### src/rtl/hazard_ctrl_pkg.sv
// Shared types and constants for the pipeline hazard controller.
// This file holds the state encoding, the hardwired-zero register number and the counter width.
package hazard_pkg;

    localparam int         CNT_W    = 16;
    localparam logic [4:0] ZERO_REG = 5'd31;

    typedef enum logic [0:0] {
        RUN   = 1'b0,
        STALL = 1'b1
    } state_t;

    // Larger of two stall lengths, used when load-use and flag hazards coincide
    function automatic logic [2:0] max_cyc(input logic [2:0] a, input logic [2:0] b);
        logic [2:0] m;
        if (a > b) begin
            m = a;
        end else begin
            m = b;
        end
        return m;
    endfunction

endpackage

### src/rtl/hazard_ctrl_sat_counter.sv
// Saturating event counter.
// It counts up by one on each clock edge where inc is high and stops at all-ones.
module sat_counter #(
    parameter int N = 16
) (
    input  logic         clk,
    input  logic         reset,
    input  logic         inc,
    output logic [N-1:0] count
);

    localparam logic [N-1:0] MAX_VAL = {N{1'b1}};
    localparam logic [N-1:0] ONE_VAL = N'(1);

    // Count register; holds at the maximum instead of wrapping
    always_ff @(posedge clk or negedge reset) begin
        if (!reset) begin
            count <= '0;
        end else if (inc && (count != MAX_VAL)) begin
            count <= count + ONE_VAL;
        end else begin
            count <= count;
        end
    end

endmodule

### src/rtl/hazard_ctrl.sv
// Load-use / flag hazard stall controller with branch flush and stall/flush statistics.
// The stall and flush controls are combinational; the state and counters are registered.
module hazard_ctrl
    import hazard_pkg::*;
#(
    parameter int LD_STALL_CYC   = 1,
    parameter int FLAG_STALL_CYC = 1
) (
    input  logic             clk,
    input  logic             reset,
    input  logic [4:0]       DecRn,
    input  logic [4:0]       DecRm,
    input  logic             DecUsesRn,
    input  logic             DecUsesRm,
    input  logic             DecIsCondBr,
    input  logic [4:0]       ExAw,
    input  logic             ExMemRead,
    input  logic             ExRegWrite,
    input  logic             ExFlagWrite,
    input  logic             ExBrTaken,
    output logic             PCWrite,
    output logic             IFIDWrite,
    output logic             IFIDFlush,
    output logic             IDEXFlush,
    output logic [CNT_W-1:0] StallCount,
    output logic [CNT_W-1:0] FlushCount
);

    localparam logic [2:0] LD_N   = 3'(LD_STALL_CYC);
    localparam logic [2:0] FLAG_N = 3'(FLAG_STALL_CYC);

    state_t     state_r;
    state_t     state_nxt_s;
    logic [2:0] rem_r;
    logic [2:0] rem_nxt_s;
    logic [2:0] n_sel_s;
    logic       ld_haz_s;
    logic       flag_haz_s;
    logic       pc_write_s;
    logic       ifid_write_s;
    logic       ifid_flush_s;
    logic       idex_flush_s;

    // A load writing r31 never creates a dependence, since r31 reads as zero
    assign ld_haz_s = ExMemRead && ExRegWrite && (ExAw != ZERO_REG) &&
                      ((DecUsesRn && (DecRn == ExAw)) || (DecUsesRm && (DecRm == ExAw)));
    assign flag_haz_s = DecIsCondBr && ExFlagWrite;

    // Stall length for the hazard detected this cycle
    always_comb begin
        n_sel_s = FLAG_N;
        if (ld_haz_s && flag_haz_s) begin
            n_sel_s = max_cyc(LD_N, FLAG_N);
        end else if (ld_haz_s) begin
            n_sel_s = LD_N;
        end else begin
            n_sel_s = FLAG_N;
        end
    end

    // Pipeline control decode and next-state logic; a taken branch wins over everything
    always_comb begin
        pc_write_s   = 1'b1;
        ifid_write_s = 1'b1;
        ifid_flush_s = 1'b0;
        idex_flush_s = 1'b0;
        state_nxt_s  = state_r;
        rem_nxt_s    = rem_r;
        if (!reset) begin
            state_nxt_s = RUN;
            rem_nxt_s   = 3'd0;
        end else if (ExBrTaken) begin
            ifid_flush_s = 1'b1;
            idex_flush_s = 1'b1;
            state_nxt_s  = RUN;
            rem_nxt_s    = 3'd0;
        end else if (state_r == STALL) begin
            pc_write_s   = 1'b0;
            ifid_write_s = 1'b0;
            idex_flush_s = 1'b1;
            if (rem_r <= 3'd1) begin
                state_nxt_s = RUN;
                rem_nxt_s   = 3'd0;
            end else begin
                state_nxt_s = STALL;
                rem_nxt_s   = rem_r - 3'd1;
            end
        end else if (ld_haz_s || flag_haz_s) begin
            pc_write_s   = 1'b0;
            ifid_write_s = 1'b0;
            idex_flush_s = 1'b1;
            rem_nxt_s    = n_sel_s - 3'd1;
            if (n_sel_s > 3'd1) begin
                state_nxt_s = STALL;
            end else begin
                state_nxt_s = RUN;
            end
        end else begin
            state_nxt_s = RUN;
            rem_nxt_s   = 3'd0;
        end
    end

    // State and remaining-cycle registers
    always_ff @(posedge clk or negedge reset) begin
        if (!reset) begin
            state_r <= RUN;
            rem_r   <= 3'd0;
        end else begin
            state_r <= state_nxt_s;
            rem_r   <= rem_nxt_s;
        end
    end

    assign PCWrite   = pc_write_s;
    assign IFIDWrite = ifid_write_s;
    assign IFIDFlush = ifid_flush_s;
    assign IDEXFlush = idex_flush_s;

    sat_counter #(.N(CNT_W)) u_stall_cnt (
        .clk   (clk),
        .reset (reset),
        .inc   (~pc_write_s),
        .count (StallCount)
    );

    sat_counter #(.N(CNT_W)) u_flush_cnt (
        .clk   (clk),
        .reset (reset),
        .inc   (ExBrTaken),
        .count (FlushCount)
    );

endmodule

### config.mk
export PLATFORM = asap7
export DESIGN_NAME = hazard_ctrl
export DESIGN_NICKNAME = d
export VERILOG_FILES = /design/src/rtl/hazard_ctrl_pkg.sv /design/src/rtl/hazard_ctrl_sat_counter.sv /design/src/rtl/hazard_ctrl.sv
export SDC_FILE = /design/constraint.sdc
export NUM_CORES = 1
export LEC_CHECK = 0
export BUFFER_PORTS_ARGS = -buffer_cell BUFx2_ASAP7_75t_R
export CAP_MARGIN = 30
export CORE_UTILIZATION = 48
export CORNER = BC
export DETAILED_ROUTE_END_ITERATION = 12
export HOLD_SLACK_MARGIN = 6.0
export MAX_ROUTING_LAYER = M5
export PLACE_DENSITY = 0.77
export SLEW_MARGIN = 20
export SYNTH_ARGS = -nofsm -noshare
export SYNTH_HDL_FRONTEND = slang
export SYNTH_SLANG_ARGS = --single-unit
### constraint.sdc
# times in ps, capacitances in fF
create_clock -name clk -period 240 [get_ports clk]
set_clock_uncertainty 5 [all_clocks]
set_input_delay 48 -clock clk [delete_from_list [all_inputs] [get_ports clk]]
set_output_delay 48 -clock clk [all_outputs]
set_load 0.5 [all_outputs]
Word level (Yosys, flattened, before mapping)
Index checks and enable logic that the tools add are counted.
Word-level totals
  register bits: 36
  bits of input ports: 24
  output and inout port bits: 36
  logic and storage cells: 42
Operators by class
  add/sub/neg operators: 3
  order comparisons: 1
  equality and inequality tests: 5
  multiplexer cells: 18
  bitwise gates (word level): 1
  reduce and logical (&&, ||, !) cells: 10
Operator list (number)
  $add A16 B1 Y16 const B: 2
  $ne A16 B16 Y1 const B: 2
  $mux W1: 14
  $mux W3: 4
  $eq A5 B5 Y1: 2
  $logic_and A1 B1 Y1: 8
  $ne A5 B5 Y1 const B: 1
  $le A3 B1 Y1 const B: 1
  $sub A3 B1 Y3 const B: 1
  $logic_or A1 B1 Y1: 2
  $not A1 Y1: 1

Logic depth before layout (Yosys ltp)
Gate-level depths: netlist of the first run.
  depth in word-level cells: 11
  depth in mapped cells: 9
  depth with buffers taken out: 7

By module
A second synthesis of the first run with hierarchy kept.
Second synthesis, totals
  cell total of the unflattened synthesis: 201
  area total of the unflattened synthesis: 30.122 um^2
By module, submodules not included
  sat_counter: times used 2, cells an instance 80, area an instance 12.174 um^2, sequential area each 6.065 um^2
  hazard_ctrl: times used 1, cells an instance 41, area an instance 5.774 um^2, sequential area each 1.516 um^2

Least setup slack after synthesis of the first run
OpenSTA, ideal clock, no wires.
  path kind: register to register
  start point: register u_stall_cnt.count[0]
  end point: register u_stall_cnt.count[3]
  setup time: 15.2 ps
  data arrival time: 246.0 ps
  data required time: 219.8 ps
  path slack: -26.2 ps
  cell stages (with the launch flop): 10
  buffers on the path: 2
  period minus slack after synthesis: 266.2 ps
  cells stage by stage: DFFASRHQNx1 > OR5x1 > OR4x1 > BUFx6f > OR4x1 > NAND3x1 > AO21x2 > BUFx6f > OR4x2 > XNOR2x1
On the way
  cells in the longest elaborated chain, start to end: 2
  elaborated cells on any way between the ends: 3
  classes of those cells: add/sub (1); eq/ne (1); reduce/logical (1)
RTL lines
  start, declared: RTL line hazard_ctrl_sat_counter.sv:9  | output logic [N-1:0] count
  start signal, assigned: RTL line hazard_ctrl_sat_counter.sv:20  | count <= count + ONE_VAL;
  start signal, assigned: RTL line hazard_ctrl_sat_counter.sv:22  | count <= count;
  parallel branches: the longest is 2 deep, another holds $add A16 B1 Y16
Several ways; the timed one is not identified.
A chain may end at the register's enable or synchronous reset.

Worst setup path in the final report of the first run
  start point: register u_stall_cnt.count[4]
  end point: register u_stall_cnt.count[11]
Same word-level chain as after synthesis.

==> key figures, run 1 <==
Run status
  • Status: completed

Timing
  • Fin crit period: 234 ps
  • Worst-Margin Slew: 44.1 ps
  • Worst slew margin: 86.2%
  • Endpoints failing setup: 0
  • Slew Viols, Final: 0
  • Endpoints failing hold: 0
  • Fmax: 4280 MHz
  • Crit share post-route: 97.4%
  • Final hold slack: 21.2 ps
  • Post-route setup TNS: 0 ps

Placed design
  • Global placement routability congestion: 0.564
  • Detailed placement HPWL: 445 um
  • Placed insts: 362
  • Post-DP Area: 38.4 um^2
  • # port buffers: 59

Route
  • Routed WL: 523 um
  • 1st-iter DRT viols: 33
  • Antenna-violating nets left: 0
  • Vias/cell: 5.50
  • DR pass1 iterations: 2
  • DRC: 0
  • Wirelength per Cell: 1.39 um
  • Via total after detailed routing: 2061

Worst hold path
  • Hold WC Path Type: primary input to asynchronous set/reset pin

Cells and area
  • Most frequent cells in the layout: BUFx2 (64), INVx1 (36), DFFASRHQNx1 (36), TIEHIx1 (36), BUFx3 (31)
  • Design area: 39.8 um^2
  • Area grow syn2layout: 37.6%
  • FF+latch area: 13.6 um^2
  • Commonest non-fill, non-tap cell in the layout: BUFx2
  • Final nets: 342
  • Diode count: 0
  • Finished Layout Cells: 375
  • Fraction of layout cells with a size suffix above 1: 48.6%
  • Area of the multi-input gates: 13.3 um^2
  • Filler cell count: 328

Synthesis
  • Unique cell type count in the Yosys netlist: 29
  • Synthesized cell area: 28.9 um^2
  • Seq/Total Area, Yosys: 47.2%
  • Synth Warn #: 1
  • Synth Instances: 188
  • Synthesis-stage register bit count: 36
  • Syn_area_per_cell: 0.154 um^2

GRT
  • Largest net degree at the start of global routing: 21
  • Vias in the first global route: 2012
  • GRT overflow: 0
  • First-pass GRT wire length: 869 um
  • Global Route Usage Sum: 9.17%

Setup path
  • Flop2flop setup slack: 6 ps
  • CP max stage cell: DFFASRHQNx1
  • Critical path endpoint category: flip-flop
  • CP max FO: 6
  • Critical path required time: 260 ps
  • CP endpoint: u_stall_cnt.count[11]
  • Slowest stage delay, CP: 50 ps
  • Reg2Reg Capture Point: u_stall_cnt.count[11]
  • Startpoint types: flip-flop
  • Worst R2R Path Depth: 7
  • CP Launch Point: u_stall_cnt.count[4]
  • Crit path arrival time: 254 ps
  • Worst Path Class, Setup: flip-flop to flip-flop
  • R2R Path Start: u_stall_cnt.count[4]
  • Cell Chain, Critical Path: OR5x1 > OR4x1 > OR4x1 > NAND3x1 > AO21x2 > OR5x1 > XNOR2x2

Power
  • Pwr Density: 18300 mW/mm^2
  • Leak: 23.7 nW
  • Total power: 0.728 mW
  • Worst vdd ir: 4240 uV

Die
  • Io pins: 60
  • Initial Util: 49.5%
  • DIE WIDTH: 9.76 um
  • Die H: 9.76 um
  • Die area: 95.3 um^2
  • Row cnt: 28
  • Core area: 58.4 um^2

Clock network
  • Worst-Skew Late Latency: 39 ps
  • H-tree Lvls: 2
  • CTS tree: done
  • CTS clk-pin slew, worst paths: 26 ps
  • CTS root buf: BUFx2
  • Number of buffers created by CTS: 5
  • Clk sink count: 36
  • Clock Path Buffers: 2

Run
  • Max-cap viol count: 0
==> state kept, by name (all words and copies together) (netlist names) <==
| signal | count |
|---|---|
| rem_r | 3 |
| state_r | 1 |
| u_flush_cnt.count | 16 |
| u_stall_cnt.count | 16 |
==> worst max-delay path, delay by kind of cell (launching register included) <==
| kind | cells | cell delay [ps] |
|---|---|---|
| simple gates | 5 | 123 |
| compound gates | 1 | 20 |
| flops | 1 | 50 |
| xor+xnor | 1 | 21 |
==> per-layer routing <==
layer  wire length (um)  vias up  GRT usage, %
M2                  198     1075          15.1
M3                  255      118          13.9
M7                    0        -             -
M5                   31        0          3.03
M1                    -      822             -
M6                    0        0             -
M4                   37       46          2.45
==> kinds of logic (layout without fill, tap and decap cells) <==
group           Yosys count  in the layout  share of synthesized area [%]
flops                    36             36                           47.2
other cells               1             36                          0.151
xor+xnor                 29             29                           16.3
simple gates             62             62                           21.6
buf+inv                  40            135                           6.96
compound gates           20             21                           7.72
==> layout make-up <==
class / count / area share [%]
Clock inverter: 1 / 0.257
Timing Repair Buffer: 91 / 18.0
Multi-Input combinational cell: 112 / 33.5
Tap cell: 56 / 4.11
Tie cell: 36 / 3.96
Inverter: 36 / 3.96
Sequential cell: 36 / 34.3
Clock buffer: 7 / 1.94
==> Yosys cell counts <==
master       instances  area share (%)
AO21x1               2            0.61
XNOR2x1              5             3.0
TIEHIx1              1            0.15
OR3x1                9             2.7
INVx1               36             5.4
AND2x2               9             2.7
OR4x2                6             2.4
AOI211x1             1            0.61
OR3x2                1            0.35
BUFx6f               2             1.0
NAND2x1              7             2.1
OR2x2                3            0.91
NOR3x1               2             1.1
NOR2x1               5             1.5
OA21x2               6             2.1
DFFASRHQNx1         36              47
AOI21x1              2            0.81
OR3x4                3             1.4
OR4x1                5             1.8
OR5x1                5             2.0
OAI21x1              7             2.8
XNOR2x2             24              13
AND4x1               3             1.1
OA211x2              1            0.40
BUFx2                2            0.50
AO21x2               1            0.35
NAND3x1              1            0.55
OR2x4                1            0.40
AND3x1               2            0.61
==> stage by stage <==
step                      util (%)  setup WS [ps]
after global placement        65.9          -3.61
after CTS                     67.8           2.61
after global routing          68.1       -0.00591
after floorplan                  -          -14.1
final                         68.1           6.24
after detailed placement      65.9          -4.89
==> worst min-delay path by stage <==
stage                                from                     to  slack [ps]  depth (start not counted)
floorplan                           reset               rem_r[0]          26                          0
global placement    u_flush_cnt.count[15]  u_flush_cnt.count[15]          34                          1
detailed placement  u_stall_cnt.count[15]  u_stall_cnt.count[15]          34                          1
CTS                                 reset  u_stall_cnt.count[12]          21                          2
global route                        reset  u_stall_cnt.count[12]          20                          2
finish                              reset  u_stall_cnt.count[14]          21                          2
==> power by group <==
group | total [mW] | switching (mW) | internal [mW]
Sequential | 0.276 | 0.0310 | 0.245
Combinational | 0.295 | 0.118 | 0.177
Clock | 0.157 | 0.0790 | 0.0785
Total | 0.728 | 0.228 | 0.500
==> timing repair <==
| action | 4_1_cts | 5_1_grt |
|---|---|---|
| setup buffers | 3 | 2 |
| endpoints found under the setup margin | 9 | 6 |
| hold buffers | 0 | 0 |
| gates cloned | 1 | 0 |
| pin swaps | 2 | 2 |
| gates resized for setup | 1 | 0 |
| hold endpoints to repair | 0 | 0 |
No activity file was read; power rests on OpenSTA's default activity.
==> run 2: changes to the inputs <==
==> constraint.sdc (replaced) <==
# times in ps, capacitances in fF
create_clock -name clk -period 240 [get_ports clk]
set_clock_uncertainty 5 [all_clocks]
set_input_delay 24 -clock clk [delete_from_list [all_inputs] [get_ports clk]]
set_output_delay 24 -clock clk [all_outputs]
set_load 0.5 [all_outputs]
==> key figures, run 2 (synthesis gave the netlist of run 1 again) <==
Timing
  • Worst slew margin: 82.7%
  • Slew Viols, Final: 0
  • Worst-Margin Slew: 55.4 ps
  • Endpoints failing setup: 0
  • Crit share post-route: 97.2%
  • Fmax: 4290 MHz
  • Endpoints failing hold: 0
  • RSZ-0062 raised after global routing: false
  • Fin crit period: 233 ps
  • Final hold slack: 11.6 ps

GRT
  • Vias in the first global route: 2110
  • Global Route Usage Sum: 9.38%
  • First-pass GRT wire length: 906 um
  • Largest net degree at the start of global routing: 26
  • GRT overflow: 0

Setup path
  • Reg2Reg Capture Point: u_stall_cnt.count[10]
  • R2R Path Start: u_stall_cnt.count[2]
  • CP Launch Point: u_stall_cnt.count[2]
  • CP max FO: 6
  • Worst Path Class, Setup: flip-flop to flip-flop
  • Startpoint types: flip-flop
  • Worst R2R Path Depth: 7
  • Flop2flop setup slack: 7 ps
  • Crit path arrival time: 252 ps
  • Critical path endpoint category: flip-flop
  • Critical path required time: 259 ps

Route
  • Routed WL: 540 um
  • Vias/cell: 5.64
  • Antenna-violating nets left: 0
  • DRC: 0
  • DR WL M3: 265 um
  • WL M2: 196 um
  • DR pass1 iterations: 3
  • Via total after detailed routing: 2080
  • DR top layer: M5
  • Wirelength per Cell: 1.46 um
  • 1st-iter DRT viols: 15
  • Routed wl M4: 47 um

Clock network
  • CTS clk-pin slew, worst paths: 24 ps
  • Clock Path Buffers: 2
  • CTS root buf: BUFx2
  • CTS tree: done
  • Number of buffers created by CTS: 5
  • Post-cts gate resize count: 0
  • Clk sink count: 36
  • H-tree Lvls: 2
  • Worst-Skew Late Latency: 38 ps

Cells and area
  • Fraction of layout cells with a size suffix above 1: 47.3%
  • Diode count: 0
  • Fin util: 66.7%
  • Final nets: 336
  • Largest regs: u_flush_cnt.count (16), u_stall_cnt.count (16), rem_r (3)
  • Commonest non-fill, non-tap cell in the layout: BUFx2
  • Design area: 39.0 um^2
  • Most frequent cells in the layout: BUFx2 (68), INVx1 (36), DFFASRHQNx1 (36), TIEHIx1 (36)
  • Area grow syn2layout: 34.7%

Power
  • Pwr Density: 17900 mW/mm^2
  • Clock share of power: 18.6%
  • Psw: 0.221 mW
  • Int Pwr: 0.477 mW
  • Sw Ratio: 31.7%
  • Worst vdd ir: 3980 uV
  • Leak: 22.5 nW
  • Gate power share: 41.9%
  • Sequential group share of total power: 39.6%

Die
  • Die H: 9.76 um
  • Row cnt: 28
  • Io pins: 60
  • DIE WIDTH: 9.76 um
  • Die area: 95.3 um^2
  • Initial Util: 49.5%
  • Core area: 58.4 um^2

Placed design
  • Post-DP Area: 37.9 um^2
  • # port buffers: 59
  • Detailed placement HPWL: 438 um
  • Global placement routability congestion: 0.609

Run status
  • Status: completed

Run
  • Max-cap viol count: 0

Worst hold path
  • Hold WC Path Type: primary input to asynchronous set/reset pin
==> run 2: cell count changes in the layout (fill, tap and decap cells not counted) <==
cell	before	now
BUFx3	31	24
BUFx2	64	68
AO21x1	2	3
AO21x2	2	1
BUFx12	1	0
BUFx6f	1	0
INVx5	1	0
==> run 2: repair_timing <==
item	4_1_cts	5_1_grt
gates cloned	0	1
setup buffers	1	1
hold buffers	2	0
hold endpoints to repair	13	0
setup endpoints to repair	3	4
==> run 2: critical path, cell delays in order (launching register included) <==
cell,delay (ps)
DFFASRHQNx1,46
OR5x1,38
OR4x1,28
OR4x1,27
NAND3x1,13
AO21x1,26
OR4x2,20
XNOR2x1,16
==> run 2: worst max-delay path by stage <==
stage	endpoint	depth (start not counted)
after CTS	u_stall_cnt.count[11]	7
after global routing	u_flush_cnt.count[13]	7
after detailed placement	u_stall_cnt.count[11]	7
after floorplan	u_stall_cnt.count[10]	9
after global placement	u_stall_cnt.count[11]	7
final	u_stall_cnt.count[10]	7
==> run 2: metal layers <==
| metal | track usage, % | vias to the layer above |
|---|---|---|
| M3 | 14.5 | 129 |
| M2 | 15.0 | 1096 |
| M1 | - | 811 |
| M5 | 3.47 | 0 |
| M7 | - | - |
| M4 | 2.28 | 44 |
| M6 | - | 0 |
==> run 2: per-stage QoR <==
stage               setup TNS [ps]  setup slack, ps  instances  total power [mW]
global route                     0             1.10        369             0.723
CTS                              0             2.36        367             0.702
global placement                 0             5.19        356             0.572
finish                           0             6.77        369             0.698
detailed placement               0             2.32        356             0.576
floorplan                    -95.3            -14.1        223             0.446
==> run 2: power by group through the flow <==
stage               logic, mW  registers (mW)  clock network (mW)
floorplan               0.148           0.298                   0
global placement        0.291           0.282                   0
detailed placement      0.293           0.282                   0
CTS                     0.295           0.277               0.131
global route            0.307           0.279               0.137
finish                  0.292           0.276               0.129
==> run 2: area by class of cell <==
class	instances	area (um^2)
Timing Repair Buffer	85	6.55
Tie cell	36	1.57
Multi-Input combinational cell	112	13.3
Clock buffer	8	0.685
Fill cell	321	19.4
Tap cell	56	1.63
Inverter	36	1.57
Sequential cell	36	13.6
==> run 3: changes to the inputs <==
--- a/config.mk
+++ b/config.mk
@@ -7,13 +7,12 @@
 export LEC_CHECK = 0
 export BUFFER_PORTS_ARGS = -buffer_cell BUFx2_ASAP7_75t_R
 export CAP_MARGIN = 30
-export CORE_UTILIZATION = 48
+export CORE_UTILIZATION = 53
 export CORNER = BC
 export DETAILED_ROUTE_END_ITERATION = 12
 export HOLD_SLACK_MARGIN = 6.0
 export MAX_ROUTING_LAYER = M5
-export PLACE_DENSITY = 0.77
-export SLEW_MARGIN = 20
+export PLACE_DENSITY = 0.81
 export SYNTH_ARGS = -nofsm -noshare
 export SYNTH_HDL_FRONTEND = slang
 export SYNTH_SLANG_ARGS = --single-unit
==> constraint.sdc (replaced) <==
# times in ps, capacitances in fF
create_clock -name clk -period 230 [get_ports clk]
set_clock_uncertainty 5 [all_clocks]
set_input_delay 23 -clock clk [delete_from_list [all_inputs] [get_ports clk]]
set_output_delay 23 -clock clk [all_outputs]
set_load 0.5 [all_outputs]
==> key figures, run 3 (synthesis gave the netlist of run 1 again) <==
Run status
  • Violated checks: setup timing
  • Status: complete, but fails checks

Die
  • Initial Util: 54.0%
  • Row cnt: 27
  • Io pins: 60
  • DIE WIDTH: 9.39 um
  • Core area: 53.5 um^2
  • Die H: 9.39 um
  • Die area: 88.1 um^2

Power
  • Sw Ratio: 31.4%
  • Int Pwr: 0.502 mW
  • Gate power share: 42.5%
  • Sequential group share of total power: 39.2%
  • Pwr Density: 18500 mW/mm^2
  • Worst vdd ir: 5610 uV
  • Leak: 23.9 nW
  • Clock share of power: 18.3%
  • Psw: 0.230 mW

Setup path
  • CP max FO: 7
  • Cell mode on critical path: OR4x1
  • Startpoint types: flip-flop
  • CP max stage cell: DFFASRHQNx1
  • Buf+Inv Stages, Crit Path: 0
  • Crit path arrival time: 251 ps
  • Critical path endpoint category: flip-flop
  • Slowest stage delay, CP: 46 ps
  • Cell Chain, Critical Path: OR5x1 > OR4x1 > OR4x1 > NAND3x1 > AO21x2 > OR3x4 > XNOR2x2
  • Critical path required time: 250 ps
  • Worst Path Class, Setup: flip-flop to flip-flop
  • Critical path's top delay family: simple AND/OR/NAND/NOR gates

Clock network
  • CTS root buf: BUFx2
  • CTS tree: done
  • Clk sink count: 36
  • Clock Path Buffers: 2
  • H-tree Lvls: 2
  • CTS clk-pin slew, worst paths: 23 ps
  • Worst-Skew Late Latency: 38 ps
  • Number of buffers created by CTS: 5

GRT
  • GRT M3 Usage: 16.7%
  • M2 Use GR: 14.8%
  • Global Route Usage Sum: 10.1%
  • First-pass GRT wire length: 881 um
  • Largest net degree at the start of global routing: 39
  • GRT overflow: 0
  • Vias in the first global route: 2098
  • Most Crowded Layer GR: M3
  • M4 usage: 2.79%

Worst hold path
  • Hold WC Path Type: primary input to asynchronous set/reset pin

Cells and area
  • Commonest non-fill, non-tap cell in the layout: BUFx2
  • Diode count: 0
  • Fraction of layout cells with a size suffix above 1: 48.8%
  • Fin util: 74.1%
  • Most frequent cells in the layout: BUFx2 (67), INVx1 (36), DFFASRHQNx1 (36), TIEHIx1 (36), BUFx3 (32)
  • Finished Layout Cells: 374
  • Area grow syn2layout: 37.2%
  • Final nets: 343
  • Filler cell count: 286
  • Largest regs: u_flush_cnt.count (16), u_stall_cnt.count (16), rem_r (3)

Timing
  • Slew Viols, Final: 0
  • Worst slew margin: 74.2%
  • PnR worst setup slack: -1.20 ps
  • RSZ-0062 raised after global routing: true
  • Crit share post-route: 101%
  • Endpoints failing setup: 2
  • Fmax: 4330 MHz
  • Fin crit period: 231 ps
  • Worst-Margin Slew: 82.5 ps
  • Endpoints failing hold: 0

Placed design
  • Placed insts: 360
  • Global placement routability congestion: 0.606
  • Placement Setup Slack: -5.55 ps
  • # port buffers: 59
  • Detailed placement HPWL: 428 um

Route
  • Routed WL: 531 um
  • Via total after detailed routing: 2154
  • Vias/cell: 5.76
  • Wirelength per Cell: 1.42 um
  • Antenna-violating nets left: 0
  • 1st-iter DRT viols: 22
  • DRC: 0
  • DR pass1 iterations: 4

Run
  • Max-cap viol count: 0
-- run 3: cell types whose count changed in the layout (fill, tap and decap cells not counted) --
cell | previous run | this run
BUFx3 | 24 | 32
AND2x4 | 0 | 2
AO21x1 | 3 | 2
BUFx2 | 68 | 67
AND2x2 | 9 | 7
AO21x2 | 1 | 2
-- run 3: cell type report --
class | instances | area [um^2] | share of cell area, %
flip-flops and latches | 36 | 13.6 | 34.4
multi-input cells | 112 | 13.4 | 33.9
repair buffers | 92 | 7.17 | 18.1
inverters | 36 | 1.57 | 3.97
well taps | 54 | 1.57 | 3.97
tie cells | 36 | 1.57 | 3.97
clock buffers | 8 | 0.685 | 1.73
-- run 3: worst paths after layout --
check                      cells past startpoint               endpoint  slack [ps]                   from
setup / recovery                               7   u_stall_cnt.count[7]          -1   u_stall_cnt.count[2]
min in group clk                               4  u_flush_cnt.count[10]          20              ExBrTaken
hold reg to reg                                1  u_stall_cnt.count[15]          36  u_stall_cnt.count[15]
setup reg to reg                               7   u_stall_cnt.count[7]          -1   u_stall_cnt.count[2]
max in group asynchronous                      3  u_flush_cnt.count[15]         182                  reset
hold / removal                                 3  u_stall_cnt.count[10]          16                  reset
-- run 3: worst register-to-register path, delay by kind of cell, from the launching register on --
family,cells,stage delay (ps)
AOI/OAI and AO/OA,1,22
xor gates and xnor gates,1,20
DFF,1,46
and+or+nand+nor,5,127
-- run 3: power groups by stage --
stage,combinational (mW),sequential (mW),clock (mW)
after floorplan,0.158,0.311,0
after global placement,0.308,0.293,0
after detailed placement,0.311,0.294,0
after CTS,0.313,0.288,0.135
after global routing,0.328,0.291,0.141
final,0.311,0.287,0.134
-- run 3: stage by stage --
stage	hold slack (ps)	area, um^2	setup TNS (ps)	power, mW
after floorplan	1.10	30.6	-244	0.470
after global placement	34.5	38.4	-7.16	0.601
after detailed placement	34.3	38.4	-18.9	0.605
after CTS	17.6	39.3	-3.00	0.736
after global routing	17.6	39.7	-13.7	0.760
final	15.7	39.7	-1.45	0.732
-- run 3: timing repair --
item                                    4_1_cts  5_1_grt
pin swaps                                     3        4
hold buffers                                  1        0
endpoints found under the hold margin         8        0
endpoints found under the setup margin       10        6
gates cloned                                  1        0
gates resized for setup                       1        0
setup buffers                                 0        4
-- run 3: per-layer routing --
metal  wire (um)  share of wire, %  up-vias
M5            31               5.8        0
M7             0                 0        -
M3           277                52      143
M6             0                 0        0
M4            51               9.6       47
M1             -                 -      826
M2           171                32     1138
